### config.mk
export PLATFORM = ihp-sg13g2
export DESIGN_NAME = dma_copy_engine_flat
export DESIGN_NICKNAME = d
export VERILOG_FILES = /design/src/rtl/dma_copy_engine_pkg.sv /design/src/rtl/dma_copy_engine_if.sv /design/src/rtl/dma_copy_engine.sv /design/src/flat_wrapper.sv
export SDC_FILE = /design/constraint.sdc
export NUM_CORES = 1
export LEC_CHECK = 0
export BUFFER_PORTS_ARGS = -buffer_cell sg13g2_buf_1
export CAP_MARGIN = 20
export CORE_ASPECT_RATIO = 1.2
export CORE_MARGIN = 18
export CORE_UTILIZATION = 52
export CTS_CLUSTER_DIAMETER = 100
export DETAILED_ROUTE_END_ITERATION = 16
export PLACE_DENSITY = 0.85
export SKIP_LAST_GASP = 1
export SLEW_MARGIN = 20
export SYNTH_ARGS = -nofsm -noshare
export SYNTH_HDL_FRONTEND = slang
export SYNTH_SLANG_ARGS = --single-unit
### constraint.sdc
create_clock -name i_clk -period 1.4 [get_ports i_clk]
set_input_delay 0.14 -clock i_clk [delete_from_list [all_inputs] [get_ports i_clk]]
set_output_delay 0.14 -clock i_clk [all_outputs]
set_load 0.02 [all_outputs]
### src/rtl/dma_copy_engine_pkg.sv
// Shared types for the DMA copy engine: FSM state encoding and address stride helper.
package dma_pkg;

  typedef enum logic [2:0] {
    ST_IDLE,
    ST_RD_REQ,
    ST_RD_WAIT,
    ST_WR_REQ,
    ST_WR_WAIT,
    ST_DONE
  } dma_copy_state_e;

  localparam int unsigned DMA_DEFAULT_DATA_WIDTH = 32;
  localparam int unsigned DMA_DEFAULT_ADDR_WIDTH = 32;

  // Agent command at the default widths; the engine builds its own copy at its parameterised widths.
  typedef struct packed {
    logic                              start;
    logic                              we;
    logic [DMA_DEFAULT_ADDR_WIDTH-1:0] addr;
    logic [DMA_DEFAULT_DATA_WIDTH-1:0] wdata;
  } dma_agt_cmd_t;

  function automatic int unsigned stride_bytes(input int unsigned data_width);
    return data_width / 8;
  endfunction

endpackage

### src/rtl/dma_copy_engine_if.sv
// Control/response bundle between the copy engine (master) and the Wishbone agent (slave).
interface dma_copy_engine_if #(
  parameter int unsigned DATA_WIDTH = 32,
  parameter int unsigned ADDR_WIDTH = 32
);
  logic                  start;
  logic                  we;
  logic [ADDR_WIDTH-1:0] addr;
  logic [DATA_WIDTH-1:0] wdata;
  logic                  busy;
  logic                  done;
  logic [DATA_WIDTH-1:0] rdata;

  modport master (
    output start, we, addr, wdata,
    input  busy, done, rdata
  );

  modport slave (
    input  start, we, addr, wdata,
    output busy, done, rdata
  );
endinterface

### src/rtl/dma_copy_engine.sv
// Word-copy sequencer driving a single-transaction agent with alternating reads and writes.
// Optional abort input enabled by defining DMA_COPY_ABORT_EN.
module dma_copy_engine
  import dma_pkg::*;
#(
  parameter int unsigned DATA_WIDTH = 32,
  parameter int unsigned ADDR_WIDTH = 32,
  parameter int unsigned LEN_WIDTH  = 16
) (
  input  logic                  i_clk,
  input  logic                  i_rst_n,
  input  logic                  i_go,
  input  logic [ADDR_WIDTH-1:0] i_src_addr,
  input  logic [ADDR_WIDTH-1:0] i_dst_addr,
  input  logic [LEN_WIDTH-1:0]  i_len,
`ifdef DMA_COPY_ABORT_EN
  input  logic                  i_abort,
`endif
  output logic                  o_busy,
  output logic                  o_done,
  output logic [LEN_WIDTH-1:0]  o_words_done,
  dma_copy_engine_if.master     agt
);

  localparam logic [ADDR_WIDTH-1:0] STRIDE = ADDR_WIDTH'(stride_bytes(DATA_WIDTH));

  typedef struct packed {
    logic                  start;
    logic                  we;
    logic [ADDR_WIDTH-1:0] addr;
    logic [DATA_WIDTH-1:0] wdata;
  } agt_cmd_t;

  dma_copy_state_e       state_q, state_d;
  logic [ADDR_WIDTH-1:0] src_q, src_d;
  logic [ADDR_WIDTH-1:0] dst_q, dst_d;
  logic [LEN_WIDTH-1:0]  rem_q, rem_d;
  logic [LEN_WIDTH-1:0]  words_q, words_d;
  logic [DATA_WIDTH-1:0] buf_q, buf_d;
  agt_cmd_t              cmd_q, cmd_d;
  logic                  abort_q, abort_d;
  logic                  busy_q, busy_d;
  logic                  done_q, done_d;
  logic                  abort_in;

`ifdef DMA_COPY_ABORT_EN
  assign abort_in = i_abort;
`else
  assign abort_in = 1'b0;
`endif

  always_ff @(posedge i_clk) begin
    if (!i_rst_n) begin
      state_q <= ST_IDLE;
      src_q   <= '0;
      dst_q   <= '0;
      rem_q   <= '0;
      words_q <= '0;
      buf_q   <= '0;
      cmd_q   <= '0;
      abort_q <= 1'b0;
      busy_q  <= 1'b0;
      done_q  <= 1'b0;
    end else begin
      state_q <= state_d;
      src_q   <= src_d;
      dst_q   <= dst_d;
      rem_q   <= rem_d;
      words_q <= words_d;
      buf_q   <= buf_d;
      cmd_q   <= cmd_d;
      abort_q <= abort_d;
      busy_q  <= busy_d;
      done_q  <= done_d;
    end
  end

  always_comb begin
    state_d   = state_q;
    src_d     = src_q;
    dst_d     = dst_q;
    rem_d     = rem_q;
    words_d   = words_q;
    buf_d     = buf_q;
    cmd_d     = cmd_q;
    cmd_d.start = 1'b0;
    abort_d   = abort_q;

    // A same-cycle abort request takes effect immediately, not one cycle later.
    if (state_q != ST_IDLE && abort_in) abort_d = 1'b1;

    case (state_q)
      ST_IDLE: begin
        if (i_go) begin
          src_d   = i_src_addr;
          dst_d   = i_dst_addr;
          rem_d   = i_len;
          words_d = '0;
          state_d = (i_len == '0) ? ST_DONE : ST_RD_REQ;
        end
      end
      ST_RD_REQ: begin
        if (abort_d) begin
          state_d = ST_DONE;
        end else if (!agt.busy) begin
          cmd_d.start = 1'b1;
          cmd_d.we    = 1'b0;
          cmd_d.addr  = src_q;
          state_d     = ST_RD_WAIT;
        end
      end
      ST_RD_WAIT: begin
        if (agt.done) begin
          if (abort_d) begin
            state_d = ST_DONE;
          end else begin
            buf_d   = agt.rdata;
            state_d = ST_WR_REQ;
          end
        end
      end
      ST_WR_REQ: begin
        if (!agt.busy) begin
          cmd_d.start = 1'b1;
          cmd_d.we    = 1'b1;
          cmd_d.addr  = dst_q;
          cmd_d.wdata = buf_q;
          state_d     = ST_WR_WAIT;
        end
      end
      ST_WR_WAIT: begin
        if (agt.done) begin
          src_d   = src_q + STRIDE;
          dst_d   = dst_q + STRIDE;
          rem_d   = rem_q - LEN_WIDTH'(1);
          words_d = words_q + LEN_WIDTH'(1);
          state_d = (abort_d || rem_q == LEN_WIDTH'(1)) ? ST_DONE : ST_RD_REQ;
        end
      end
      ST_DONE: state_d = ST_IDLE;
      default: state_d = ST_IDLE;
    endcase

    if (state_d == ST_IDLE) abort_d = 1'b0;
    busy_d = (state_d != ST_IDLE);
    done_d = (state_d == ST_DONE);
  end

  assign o_busy       = busy_q;
  assign o_done       = done_q;
  assign o_words_done = words_q;
  assign agt.start    = cmd_q.start;
  assign agt.we       = cmd_q.we;
  assign agt.addr     = cmd_q.addr;
  assign agt.wdata    = cmd_q.wdata;

endmodule

### src/flat_wrapper.sv
// flat-port wrapper written by rule: the top's interface ports become plain ports
module dma_copy_engine_flat import dma_pkg::*;
#(
  parameter int unsigned DATA_WIDTH = 32,
  parameter int unsigned ADDR_WIDTH = 32,
  parameter int unsigned LEN_WIDTH  = 16
)
  (i_clk, i_rst_n, i_go, i_src_addr, i_dst_addr, i_len, o_busy, o_done, o_words_done, agt_start, agt_we, agt_addr, agt_wdata, agt_busy, agt_done, agt_rdata);
  dma_copy_engine_if #(.DATA_WIDTH(DATA_WIDTH), .ADDR_WIDTH(ADDR_WIDTH)) agt_i ();
  input  logic i_clk;
  input  logic i_rst_n;
  input  logic i_go;
  input  logic [ADDR_WIDTH-1:0] i_src_addr;
  input  logic [ADDR_WIDTH-1:0] i_dst_addr;
  input  logic [LEN_WIDTH-1:0] i_len;
  output logic o_busy;
  output logic o_done;
  output logic [LEN_WIDTH-1:0] o_words_done;
  output wire logic [$bits(agt_i.start)-1:0] agt_start;
  output wire logic [$bits(agt_i.we)-1:0] agt_we;
  output wire logic [$bits(agt_i.addr)-1:0] agt_addr;
  output wire logic [$bits(agt_i.wdata)-1:0] agt_wdata;
  input wire logic [$bits(agt_i.busy)-1:0] agt_busy;
  input wire logic [$bits(agt_i.done)-1:0] agt_done;
  input wire logic [$bits(agt_i.rdata)-1:0] agt_rdata;
  assign agt_start = agt_i.start;
  assign agt_we = agt_i.we;
  assign agt_addr = agt_i.addr;
  assign agt_wdata = agt_i.wdata;
  assign agt_i.busy = agt_busy;
  assign agt_i.done = agt_done;
  assign agt_i.rdata = agt_rdata;
  dma_copy_engine #(.DATA_WIDTH(DATA_WIDTH), .ADDR_WIDTH(ADDR_WIDTH), .LEN_WIDTH(LEN_WIDTH)) u_core (.i_clk(i_clk), .i_rst_n(i_rst_n), .i_go(i_go), .i_src_addr(i_src_addr), .i_dst_addr(i_dst_addr), .i_len(i_len), .o_busy(o_busy), .o_done(o_done), .o_words_done(o_words_done), .agt(agt_i));
endmodule
==> metrics.txt, run 1 <==
# TYPE chip_impl_metric gauge
chip_impl_info{name="cts-root-buf",value="buf_8"} 1
chip_impl_metric{name="route.vias.total",unit=""} 11930
chip_impl_info{name="timing.critical_path.to_type",value="register"} 1
chip_impl_metric{name="irDropWorstVdd",unit="mV"} 11.1
chip_impl_info{name="synth_comb_area_leader",value="simple AND/OR/NAND/NOR gates"} 1
chip_impl_metric{name="yosysUniqueCellTypes",unit=""} 35
chip_impl_metric{name="std_cell_rows",unit=""} 57
chip_impl_metric{name="clock_tree.htree_level_count",unit=""} 5
chip_impl_metric{name="tapCellCount",unit=""} 0
chip_impl_metric{name="initial_utilization",unit="%"} 52.6
chip_impl_metric{name="dr_wl_metal4",unit="um"} 5390
chip_impl_metric{name="slew_violations",unit=""} 0
chip_impl_metric{name="report.final.hold_viol_count",unit=""} 0
chip_impl_metric{name="whs_path_depth",unit=""} 3
chip_impl_metric{name="pins_over_their_fanout_limit",unit=""} 1
chip_impl_metric{name="synth_compound_area_share",unit="%"} 15.1
chip_impl_metric{name="syn-instance-count",unit=""} 1337
chip_impl_metric{name="antenna-diode-count",unit=""} 0
chip_impl_metric{name="power_leakage",unit="nW"} 935
chip_impl_metric{name="slowest_delay",unit="ns"} 0.33
chip_impl_metric{name="maxSlewHeadroom",unit="%"} 86.5
chip_impl_metric{name="grt_max_degree",unit=""} 17
chip_impl_metric{name="final_antenna_net_count",unit=""} 0
chip_impl_metric{name="viasPerCell",unit=""} 6.20
chip_impl_metric{name="layout-area-overhead-vs-synth",unit="%"} 29.9
chip_impl_metric{name="first_global_vias",unit=""} 11409
chip_impl_info{name="cpLargestDelayFamily",value="simple AND/OR/NAND/NOR gates"} 1
chip_impl_metric{name="metal3_length",unit="um"} 20300
chip_impl_info{name="cts_tree",value="built"} 1
chip_impl_metric{name="synth_xor_area_share",unit="%"} 0.779
chip_impl_info{name="yosys_most_used_dff",value="dfrbpq_1"} 1
chip_impl_info{name="worst_r2r_endpoint",value="u_core.dst_q[17]$_SDFFE_PN0P_"} 1
chip_impl_info{name="crit_chain",value="and4_2 -> nand4_1 -> nor2_1 -> mux2_1 -> o21ai_1"} 1
chip_impl_metric{name="finalWorstSetupSlack",unit="ns"} 0.0203
chip_impl_metric{name="maxClockFrequency",unit="MHz"} 725
chip_impl_metric{name="worst_pin_slew",unit="ns"} 0.339
chip_impl_info{name="top_layer",value="Metal5"} 1
chip_impl_info{name="worst_setup_path_startpoint",value="u_core.dst_q[12]$_SDFFE_PN0P_"} 1
chip_impl_metric{name="max_cap_violations",unit=""} 0
chip_impl_metric{name="post_synth_instance_area",unit="um2"} 20500
chip_impl_metric{name="synth_simple_gate_area_share",unit="%"} 25.9
chip_impl_metric{name="timing.reg2reg.setup_slack",unit="ns"} 0.02
chip_impl_info{name="critical_register_to_register_path_startpoint",value="u_core.dst_q[12]$_SDFFE_PN0P_"} 1
chip_impl_metric{name="layout.cells.non_filler",unit=""} 1924
chip_impl_metric{name="post-route-drc-count",unit=""} 0
chip_impl_info{name="timing.critical_path.slowest_stage_cell",value="nand4_1"} 1
chip_impl_metric{name="final_nets",unit=""} 2036
chip_impl_metric{name="setup-violations-final",unit=""} 0
chip_impl_info{name="timing.critical_path.from_type",value="register"} 1
chip_impl_metric{name="synth.area.mux_share",unit="%"} 3.80
chip_impl_metric{name="total_track_usage",unit="%"} 12.2
chip_impl_metric{name="placement.setup.worst_slack",unit="ns"} -0.0300
chip_impl_info{name="min-delay-path-class",value="in -> reg"} 1
chip_impl_metric{name="die_outline_height",unit="um"} 254
chip_impl_metric{name="final_core_util",unit="%"} 68.3
chip_impl_metric{name="grt_remaining_overflow",unit=""} 0
chip_impl_metric{name="min_period",unit="ns"} 1.38
chip_impl_metric{name="cp.required",unit="ns"} 1.64
chip_impl_metric{name="path_max_fanout",unit=""} 5
chip_impl_metric{name="whs",unit="ns"} 0.0298
chip_impl_metric{name="detail_route.wl_per_cell",unit="um"} 26.9
chip_impl_metric{name="cts-buffers-inserted",unit=""} 49
chip_impl_metric{name="cts_sinks",unit=""} 199
chip_impl_metric{name="core_area",unit="um2"} 39000
chip_impl_metric{name="arrival_time_of_data_at_the_critical_path_endpoint",unit="ns"} 1.62
chip_impl_metric{name="clock-skew-final",unit="ns"} 0.00763
chip_impl_info{name="timing_worst_setup_path_type",value="reg -> reg"} 1
chip_impl_metric{name="drt_iter0_drc",unit=""} 1199
chip_impl_metric{name="final_layout_size_suffix_gt1_share",unit="%"} 6.29
chip_impl_metric{name="dp.cells",unit=""} 1792
chip_impl_metric{name="pwr_density",unit="nW/um2"} 551
chip_impl_metric{name="postSynthAreaPerCell",unit="um2"} 15.3
chip_impl_metric{name="clk_path_buf_depth",unit=""} 3
chip_impl_metric{name="post_route_clock_period_utilization",unit="%"} 98.5
chip_impl_metric{name="postSynthRegisterBits",unit=""} 199
chip_impl_info{name="unrepaired_setup_endpoints_after_global_routing",value="yes"} 1
chip_impl_info{name="min_from",value="i_len[8]"} 1
chip_impl_metric{name="path_buf_inv",unit=""} 0
chip_impl_metric{name="die_w",unit="um"} 217
chip_impl_metric{name="clk-insertion-delay-late",unit="ns"} 0.38
chip_impl_info{name="hold-path-endpoint",value="u_core.rem_q[8]$_SDFFE_PN0P_"} 1
chip_impl_metric{name="route.final.wire_length",unit="um"} 51700
chip_impl_metric{name="synthesis.yosys.warnings",unit=""} 1
chip_impl_metric{name="clkTransAtPathRegs",unit="ns"} 0.03
chip_impl_info{name="run_status",value="complete, but fails checks"} 1
chip_impl_metric{name="die_area",unit="um2"} 55100
chip_impl_info{name="failed_checks",value="max-fanout violations"} 1
chip_impl_metric{name="synth_sequential_area_ratio",unit="%"} 47.5
chip_impl_metric{name="gp_congestion",unit=""} 0.556
chip_impl_metric{name="floorplan.io_pins",unit=""} 201
chip_impl_metric{name="antenna_found_initial",unit=""} 0
chip_impl_metric{name="ff2ff_path_depth",unit=""} 5
chip_impl_metric{name="grt_pass1_wl",unit="um"} 79000
chip_impl_metric{name="drt_pass1_iterations",unit=""} 5
chip_impl_metric{name="port_buffers",unit=""} 200
chip_impl_metric{name="detailed_place_hpwl",unit="um"} 38800
chip_impl_metric{name="wl_metal2",unit="um"} 25900
[routing by layer]
| metal | up-vias | GRT usage, % |
|---|---|---|
| Metal5 | - | 0 |
| Metal4 | 18 | 1.49 |
| Metal3 | 737 | 16.8 |
| Metal2 | 5399 | 32.6 |
| Metal1 | 5776 | - |
[report_power, final]
part / internal [mW] / switching, mW
registers: 8.01 / 0.140
logic: 0.571 / 0.798
clock network: 3.41 / 1.75
[synth_stat cells (all sizes together) (18+ instances only)]
| cell | instances | area, um2 |
|---|---|---|
| nand2b | 69 | 626 |
| and3 | 18 | 229 |
| nor2 | 83 | 610 |
| o21ai | 103 | 934 |
| dfrbpq | 199 | 9750 |
| a22oi | 37 | 401 |
| buf | 148 | 1260 |
| inv | 28 | 152 |
| nor4 | 32 | 414 |
| mux2 | 43 | 780 |
| nand4 | 43 | 468 |
| nand2 | 181 | 1320 |
| and2 | 38 | 345 |
| nand3 | 47 | 426 |
| a21oi | 150 | 1360 |
| nor3 | 28 | 261 |
[cell usage in the layout, fill, tap and decap left out, types with 2 or more instances in the layout]
cell             n
buf_1          373
tiehi          199
dfrbpq_1       197
nand2_1        177
a21oi_1        150
o21ai_1        103
nor2_1          80
nand2b_1        69
dlygate4sd3_1   61
nand3_1         47
buf_8           46
nand4_1         43
mux2_1          43
a22oi_1         37
and2_1          36
inv_1           35
nor3_1          27
nor4_1          25
buf_2           24
a21o_1          17
buf_16          16
and3_1          15
a221oi_1        12
and4_1          11
buf_4           10
xor2_1           9
or4_1            9
nor2b_1          8
nor4_2           7
or2_1            7
nand3b_1         6
or3_1            5
nand2_2          4
nor2_2           3
and3_2           3
and4_2           3
xnor2_1          2
and2_2           2
dfrbpq_2         2
[worst register-to-register path, stage delays in order (launching register included)]
cell      delay [ns]
dfrbpq_1        0.23
and4_2          0.27
nand4_1         0.34
nor2_1          0.17
mux2_1          0.20
o21ai_1         0.04
[final cells by class]
cell class                      count  area, um2
Sequential cell                   199       9750
Inverter                           28        152
Clock buffer                       49       1500
Clock inverter                      7       38.1
Timing Repair Buffer              481       4370
Tie cell                          199       1440
Fill cell                        1841      12400
Multi-Input combinational cell    961       9370
[state kept, by name (all words and copies together) (netlist names)]
| register | cells |
|---|---|
| u_core.buf_q | 32 |
| u_core.agt.addr | 32 |
| u_core.agt.wdata | 32 |
| u_core.o_words_done | 16 |
| u_core.agt.we | 1 |
| u_core.state_q | 3 |
| u_core.dst_q | 32 |
| u_core.rem_q | 16 |
| u_core.src_q | 32 |
| u_core.agt.start | 1 |
| u_core.o_busy | 1 |
| u_core.o_done | 1 |
[timing repair]
item,CTS,global route
hold buffers,61,0
setup endpoints to repair,4,39
endpoints found under the hold margin,61,0
setup buffers,1,14
pin swaps,1,12
gates resized for setup,3,18
[logic make-up (layout without fill, tap and decap cells)]
| family | Yosys count | after routing |
|---|---|---|
| xor+xnor | 11 | 11 |
| mux | 43 | 43 |
| flops | 199 | 199 |
| other cells | 1 | 199 |
| buf+inv | 176 | 565 |
| compound gates | 319 | 319 |
| simple gates | 588 | 588 |
[how the worst max path moves through the flow]
stage,slack (ns),cells after the start,endpoint
detailed placement,-0.03,6,u_core.dst_q[27]$_SDFFE_PN0P_
floorplan,0.02,9,u_core.src_q[27]$_SDFFE_PN0P_
global placement,0.006,6,u_core.dst_q[27]$_SDFFE_PN0P_
finish,0.02,5,u_core.dst_q[17]$_SDFFE_PN0P_
global route,-0.04,9,u_core.dst_q[20]$_SDFFE_PN0P_
CTS,0.004,6,u_core.dst_q[27]$_SDFFE_PN0P_
[stage by stage]
stage	total power [mW]	setup TNS (ns)	area (um2)
floorplan	8.95	0	21900
global placement	9.38	0	23900
global route	15.1	-0.117	26600
CTS	14.7	0	26500
finish	14.7	0	26600
detailed placement	9.42	-0.0513	23900
No activity file was read; power rests on OpenSTA's default activity.
==> run 2, diff against run 1 <==
--- a/config.mk
+++ b/config.mk
@@ -12,7 +12,7 @@
 export CORE_UTILIZATION = 52
 export CTS_CLUSTER_DIAMETER = 100
 export DETAILED_ROUTE_END_ITERATION = 16
-export PLACE_DENSITY = 0.85
+export PLACE_DENSITY = 0.79
 export SKIP_LAST_GASP = 1
 export SLEW_MARGIN = 20
 export SYNTH_ARGS = -nofsm -noshare
==> metrics.txt, run 2 (synthesis gave the netlist of run 1 again) <==
# TYPE chip_impl_metric gauge
chip_impl_info{name="run_status",value="complete, but fails checks"} 1
chip_impl_info{name="failed_checks",value="max-fanout violations"} 1
chip_impl_metric{name="die_area",unit="um2"} 55100
chip_impl_metric{name="clk_path_buf_depth",unit=""} 3
chip_impl_metric{name="setup-violations-final",unit=""} 0
chip_impl_metric{name="gr_util_metal2",unit="%"} 32.3
chip_impl_metric{name="drt_iter0_drc",unit=""} 929
chip_impl_info{name="top_usage_layer",value="Metal2"} 1
chip_impl_info{name="timing.critical_path.to_type",value="register"} 1
chip_impl_info{name="cts_tree",value="built"} 1
chip_impl_metric{name="worst_pin_slew",unit="ns"} 0.314
chip_impl_metric{name="max_cap_violations",unit=""} 0
chip_impl_metric{name="initial_utilization",unit="%"} 52.6
chip_impl_metric{name="clk-insertion-delay-late",unit="ns"} 0.38
chip_impl_metric{name="wl_metal2",unit="um"} 26000
chip_impl_metric{name="pwr_density",unit="nW/um2"} 551
chip_impl_metric{name="detail_route.wl_per_cell",unit="um"} 26.3
chip_impl_metric{name="post_route_clock_period_utilization",unit="%"} 97.3
chip_impl_metric{name="port_buffers",unit=""} 200
chip_impl_metric{name="die_outline_height",unit="um"} 254
chip_impl_metric{name="clock_tree.htree_level_count",unit=""} 5
chip_impl_metric{name="antenna_found_initial",unit=""} 0
chip_impl_info{name="timing_worst_setup_path_type",value="reg -> reg"} 1
chip_impl_info{name="min-delay-path-class",value="in -> reg"} 1
chip_impl_metric{name="route.final.wire_length",unit="um"} 51000
chip_impl_metric{name="total_track_usage",unit="%"} 12.2
chip_impl_metric{name="grt_util_metal3",unit="%"} 17.1
chip_impl_metric{name="irDropWorstVdd",unit="mV"} 14.1
chip_impl_metric{name="globalRoutemetal4Util",unit="%"} 1.25
chip_impl_metric{name="clock-skew-final",unit="ns"} 0.0141
chip_impl_metric{name="path_max_fanout",unit=""} 6
chip_impl_metric{name="clkTransAtPathRegs",unit="ns"} 0.03
chip_impl_info{name="timing.critical_path.slowest_stage_cell",value="and4_2"} 1
chip_impl_info{name="timing.critical_path.from_type",value="register"} 1
chip_impl_metric{name="viasPerCell",unit=""} 5.98
chip_impl_metric{name="metal3_length",unit="um"} 20600
chip_impl_metric{name="first_global_vias",unit=""} 11510
chip_impl_info{name="unrepaired_setup_endpoints_after_global_routing",value="yes"} 1
chip_impl_metric{name="whs_path_depth",unit=""} 3
chip_impl_metric{name="slowest_delay",unit="ns"} 0.21
chip_impl_metric{name="tapCellCount",unit=""} 0
chip_impl_metric{name="die_w",unit="um"} 217
chip_impl_metric{name="cts_sinks",unit=""} 199
chip_impl_metric{name="dr_wl_metal4",unit="um"} 4440
chip_impl_metric{name="power_leakage",unit="nW"} 930
chip_impl_metric{name="post-route-drc-count",unit=""} 0
chip_impl_metric{name="grt_remaining_overflow",unit=""} 0
chip_impl_metric{name="min_period",unit="ns"} 1.36
chip_impl_metric{name="whs",unit="ns"} 0.0246
chip_impl_metric{name="final_nets",unit=""} 2052
chip_impl_info{name="mostFrequentLayoutCell",value="buf_1"} 1
chip_impl_info{name="layout_common_cells",value="389 x buf_1, 199 x tiehi, 197 x dfrbpq_1, 178 x nand2_1, 150 x a21oi_1"} 1
chip_impl_metric{name="std_cell_rows",unit=""} 57
chip_impl_metric{name="drt_pass1_iterations",unit=""} 5
chip_impl_metric{name="final_core_util",unit="%"} 68.4
chip_impl_metric{name="dp.cells",unit=""} 1815
chip_impl_metric{name="floorplan.io_pins",unit=""} 201
chip_impl_metric{name="detailed_place_hpwl",unit="um"} 39900
chip_impl_metric{name="final_layout_size_suffix_gt1_share",unit="%"} 6.13
chip_impl_metric{name="slew_violations",unit=""} 0
chip_impl_metric{name="cp.required",unit="ns"} 1.64
chip_impl_metric{name="core_area",unit="um2"} 39000
chip_impl_metric{name="fin_total_pwr",unit="mW"} 14.7
chip_impl_metric{name="layout-area-overhead-vs-synth",unit="%"} 30.0
chip_impl_metric{name="ff2ff_path_depth",unit=""} 7
chip_impl_metric{name="route.vias.total",unit=""} 11609
chip_impl_metric{name="final_antenna_net_count",unit=""} 0
chip_impl_metric{name="maxClockFrequency",unit="MHz"} 734
chip_impl_metric{name="accumulated_negative_setup_slack",unit="ns"} 0
chip_impl_metric{name="cts-buffers-inserted",unit=""} 49
chip_impl_metric{name="antenna-diode-count",unit=""} 0
chip_impl_info{name="cts-root-buf",value="buf_8"} 1
chip_impl_metric{name="gp_congestion",unit=""} 0.565
chip_impl_metric{name="grt_max_degree",unit=""} 17
chip_impl_metric{name="maxSlewHeadroom",unit="%"} 87.5
chip_impl_metric{name="pins_over_their_fanout_limit",unit=""} 1
chip_impl_metric{name="grt_pass1_wl",unit="um"} 79000
chip_impl_metric{name="report.final.hold_viol_count",unit=""} 0
chip_impl_metric{name="arrival_time_of_data_at_the_critical_path_endpoint",unit="ns"} 1.60
chip_impl_info{name="crit_chain",value="and4_2 -> nand4_1 -> buf_4 -> nor4_1 -> buf_2 -> mux2_1 -> o21ai_1"} 1
chip_impl_metric{name="layout.cells.non_filler",unit=""} 1940
[run 2: repair_timing]
action                                  4_1_cts  5_1_grt
endpoints found under the setup margin        4       61
setup buffers                                 0       11
pin swaps                                     1       11
resized for setup                             2       20
hold buffers                                 58        0
endpoints found under the hold margin        58        0
[run 2: where the power goes]
part           internal, mW  switching (mW)  total [mW]
logic                 0.560           0.802        1.36
registers              8.00           0.125        8.13
clock network          3.41            1.78        5.19
[run 2: path summary, 6_finish.rpt]
| kind | start | to | slack [ns] |
|---|---|---|---|
| hold reg to reg | u_core.agt.addr[22]$_SDFFE_PN0P_ | u_core.agt.addr[22]$_SDFFE_PN0P_ | 0.29 |
| setup reg to reg | u_core.dst_q[17]$_SDFFE_PN0P_ | u_core.dst_q[26]$_SDFFE_PN0P_ | 0.04 |
| hold / removal | i_src_addr[27] | u_core.src_q[27]$_SDFFE_PN0P_ | 0.02 |
| setup / recovery | u_core.dst_q[17]$_SDFFE_PN0P_ | u_core.dst_q[26]$_SDFFE_PN0P_ | 0.04 |
[run 2: area by class of cell]
class	count	area (um2)
sequential	199	9750
inverter	28	152
multi-input combinational	961	9350
clock buffer	49	1500
timing repair buffer	497	4420
clock inverter	7	38.1
tie	199	1440
fill	1866	12300
[run 2: critical path: cells and delay by family, from the launching register on]
family / cells / cell delay, ns
buf+inv: 2 / 0.28
mux: 1 / 0.15
compound gates: 1 / 0.03
flops: 1 / 0.18
simple gates: 3 / 0.58
[run 2: layer usage]
| layer | vias up | share of wire, % |
|---|---|---|
| Metal5 | - | 0.059 |
| Metal4 | 4 | 8.7 |
| Metal3 | 570 | 40 |
| Metal2 | 5225 | 51 |
| Metal1 | 5810 | - |
[run 2: metrics by stage]
stage	instance area, um2	worst slack (ns)
after global placement	24000	0.0206
final	26700	0.0375
after detailed placement	24000	-0.0111
after CTS	26500	-0.000853
after global routing	26700	-0.0407
after floorplan	21900	0.0245
==> run 3, diff against run 2 <==
--- a/config.mk
+++ b/config.mk
@@ -9,12 +9,13 @@
 export CAP_MARGIN = 20
 export CORE_ASPECT_RATIO = 1.2
 export CORE_MARGIN = 18
-export CORE_UTILIZATION = 52
+export CORE_UTILIZATION = 60
 export CTS_CLUSTER_DIAMETER = 100
 export DETAILED_ROUTE_END_ITERATION = 16
-export PLACE_DENSITY = 0.79
+export PLACE_DENSITY = 0.86
 export SKIP_LAST_GASP = 1
 export SLEW_MARGIN = 20
 export SYNTH_ARGS = -nofsm -noshare
 export SYNTH_HDL_FRONTEND = slang
 export SYNTH_SLANG_ARGS = --single-unit
+export TNS_END_PERCENT = 20
==> constraint.sdc (replaced) <==
create_clock -name i_clk -period 1.6 [get_ports i_clk]
set_input_delay 0.16 -clock i_clk [delete_from_list [all_inputs] [get_ports i_clk]]
set_output_delay 0.16 -clock i_clk [all_outputs]
set_load 0.02 [all_outputs]
==> metrics.txt, run 3 (synthesis gave the netlist of run 1 again) <==
# TYPE chip_impl_metric gauge
chip_impl_info{name="run_status",value="complete, but fails checks"} 1
chip_impl_info{name="failed_checks",value="max-fanout violations"} 1
chip_impl_metric{name="worst_pin_slew",unit="ns"} 0.452
chip_impl_metric{name="final_nets",unit=""} 1972
chip_impl_metric{name="layout-area-overhead-vs-synth",unit="%"} 25.8
chip_impl_info{name="timing.critical_path.from_type",value="register"} 1
chip_impl_metric{name="die_outline_height",unit="um"} 239
chip_impl_metric{name="route.vias.total",unit=""} 11540
chip_impl_metric{name="max_cap_violations",unit=""} 0
chip_impl_metric{name="pins_over_their_fanout_limit",unit=""} 1
chip_impl_metric{name="final_core_util",unit="%"} 76.4
chip_impl_info{name="cts-root-buf",value="buf_8"} 1
chip_impl_metric{name="layout.cells.non_filler",unit=""} 1860
chip_impl_metric{name="std_cell_rows",unit=""} 53
chip_impl_metric{name="postLayoutCellArea",unit="um2"} 25800
chip_impl_metric{name="arrival_time_of_data_at_the_critical_path_endpoint",unit="ns"} 1.75
chip_impl_info{name="critical-path-top-cell-by-count",value="nand4_1"} 1
chip_impl_metric{name="post-route-drc-count",unit=""} 0
chip_impl_metric{name="maxClockFrequency",unit="MHz"} 659
chip_impl_metric{name="irDropWorstVdd",unit="mV"} 16.5
chip_impl_info{name="timing.critical_path.slowest_stage_cell",value="and4_2"} 1
chip_impl_metric{name="die_area",unit="um2"} 48800
chip_impl_metric{name="route.final.wire_length",unit="um"} 51500
chip_impl_metric{name="path_buf_inv",unit=""} 1
chip_impl_metric{name="clk-insertion-delay-late",unit="ns"} 0.38
chip_impl_metric{name="finalWorstSetupSlack",unit="ns"} 0.0817
chip_impl_metric{name="min_period",unit="ns"} 1.52
chip_impl_metric{name="core_area",unit="um2"} 33800
chip_impl_metric{name="detailed_place_hpwl",unit="um"} 37900
chip_impl_metric{name="total_track_usage",unit="%"} 13.8
chip_impl_metric{name="viasPerCell",unit=""} 6.20
chip_impl_info{name="timing.critical_path.to_type",value="register"} 1
chip_impl_metric{name="antenna-diode-count",unit=""} 0
chip_impl_info{name="timing_worst_setup_path_type",value="reg -> reg"} 1
chip_impl_metric{name="dp.cells",unit=""} 1754
chip_impl_metric{name="fin_total_pwr",unit="mW"} 12.8
chip_impl_info{name="mostFrequentLayoutCell",value="buf_1"} 1
chip_impl_metric{name="tapCellCount",unit=""} 0
chip_impl_metric{name="grt_max_degree",unit=""} 17
chip_impl_metric{name="gp_congestion",unit=""} 0.568
chip_impl_metric{name="drt_iter0_drc",unit=""} 1225
chip_impl_metric{name="die_w",unit="um"} 205
chip_impl_metric{name="clk_path_buf_depth",unit=""} 3
chip_impl_info{name="cts_tree",value="built"} 1
chip_impl_metric{name="clkTransAtPathRegs",unit="ns"} 0.03
chip_impl_metric{name="detail_route.wl_per_cell",unit="um"} 27.7
chip_impl_metric{name="cts-buffers-inserted",unit=""} 49
chip_impl_metric{name="maxSlewHeadroom",unit="%"} 82.0
chip_impl_metric{name="grt_remaining_overflow",unit=""} 0
chip_impl_metric{name="report.final.hold_viol_count",unit=""} 0
chip_impl_metric{name="power_leakage",unit="nW"} 649
chip_impl_metric{name="path_max_fanout",unit=""} 8
chip_impl_metric{name="clock-skew-final",unit="ns"} 0.00819
chip_impl_metric{name="drt_pass1_iterations",unit=""} 5
chip_impl_metric{name="final_antenna_net_count",unit=""} 0
chip_impl_info{name="min-delay-path-class",value="in -> reg"} 1
chip_impl_metric{name="cp.required",unit="ns"} 1.83
chip_impl_metric{name="initial_utilization",unit="%"} 60.8
chip_impl_metric{name="slew_violations",unit=""} 0
chip_impl_metric{name="cts_sinks",unit=""} 199
chip_impl_info{name="layout_common_cells",value="341 x buf_1, 199 x dfrbpq_1, 199 x tiehi, 179 x nand2_1, 150 x a21oi_1"} 1
chip_impl_metric{name="placement.setup.worst_slack",unit="ns"} -0.00660
chip_impl_metric{name="slowest_delay",unit="ns"} 0.32
chip_impl_info{name="crit_chain",value="nand4_1 -> buf_8 -> nor4_2 -> and4_2 -> nand4_1 -> a221oi_1"} 1
chip_impl_metric{name="final_layout_size_suffix_gt1_share",unit="%"} 5.00
chip_impl_metric{name="port_buffers",unit=""} 200
chip_impl_metric{name="first_global_vias",unit=""} 11201
chip_impl_metric{name="setup-violations-final",unit=""} 0
chip_impl_metric{name="clock_tree.htree_level_count",unit=""} 5
chip_impl_metric{name="placed_area",unit="um2"} 23500
chip_impl_metric{name="post_route_clock_period_utilization",unit="%"} 94.9
chip_impl_info{name="cpLargestDelayFamily",value="simple AND/OR/NAND/NOR gates"} 1
chip_impl_metric{name="pwr_density",unit="nW/um2"} 495
chip_impl_metric{name="grt_pass1_wl",unit="um"} 78800
chip_impl_metric{name="antenna_found_initial",unit=""} 0
chip_impl_metric{name="floorplan.io_pins",unit=""} 201
## run 3: final cells by class
cell class / count / area, um2
Multi-Input combinational cell: 961 / 9340
Clock inverter: 7 / 38.1
Sequential cell: 199 / 9750
Fill cell: 1468 / 7950
Tie cell: 199 / 1440
Clock buffer: 49 / 1500
Inverter: 28 / 152
Timing Repair Buffer: 417 / 3570
## run 3: power by group
| part | internal (mW) | switching [mW] | total [mW] |
|---|---|---|---|
| registers | 7.01 | 0.146 | 7.15 |
| logic | 0.430 | 0.657 | 1.09 |
| clock network | 2.98 | 1.55 | 4.53 |
## run 3: worst paths after layout
| path | start | endpoint | slack (ns) | depth (start not counted) |
|---|---|---|---|---|
| max | u_core.src_q[4]$_SDFFE_PN0P_ | u_core.src_q[27]$_SDFFE_PN0P_ | 0.08 | 6 |
| min | i_src_addr[28] | u_core.src_q[28]$_SDFFE_PN0P_ | 0.03 | 3 |
| max reg2reg | u_core.src_q[4]$_SDFFE_PN0P_ | u_core.src_q[27]$_SDFFE_PN0P_ | 0.08 | 6 |
| min reg2reg | u_core.agt.addr[27]$_SDFFE_PN0P_ | u_core.agt.addr[27]$_SDFFE_PN0P_ | 0.29 | 2 |
## run 3: stage by stage
step                      hold WS (ns)   TNS, ns
final                           0.0300         0
after detailed placement         0.285  -0.00660
after floorplan                  0.263         0
after global placement           0.277         0
after global routing            0.0107   -0.0101
after CTS                      0.00432         0
## run 3: worst min-delay path, cell delays in order
cell and delay [ns]:
buf_1 0.07, a22oi_1 0.08, o21ai_1 0.06
## run 3: per-layer routing
| layer | wire length, um | up-vias | track usage [%] | share of wire (%) |
|---|---|---|---|---|
| Metal5 | 18 | - | 0 | 0.035 |
| Metal4 | 4560 | 6 | 1.04 | 8.9 |
| Metal3 | 20500 | 675 | 18.9 | 40 |
| Metal2 | 26400 | 5221 | 37.4 | 51 |
| Metal1 | - | 5638 | - | - |
## run 3: what timing repair did
item | in CTS | in global routing
pin swaps | 0 | 2
hold buffers | 44 | 1
setup endpoints to repair | 1 | 2
endpoints found under the hold margin | 44 | 1
resized for setup | 1 | 0
setup buffers | 0 | 5
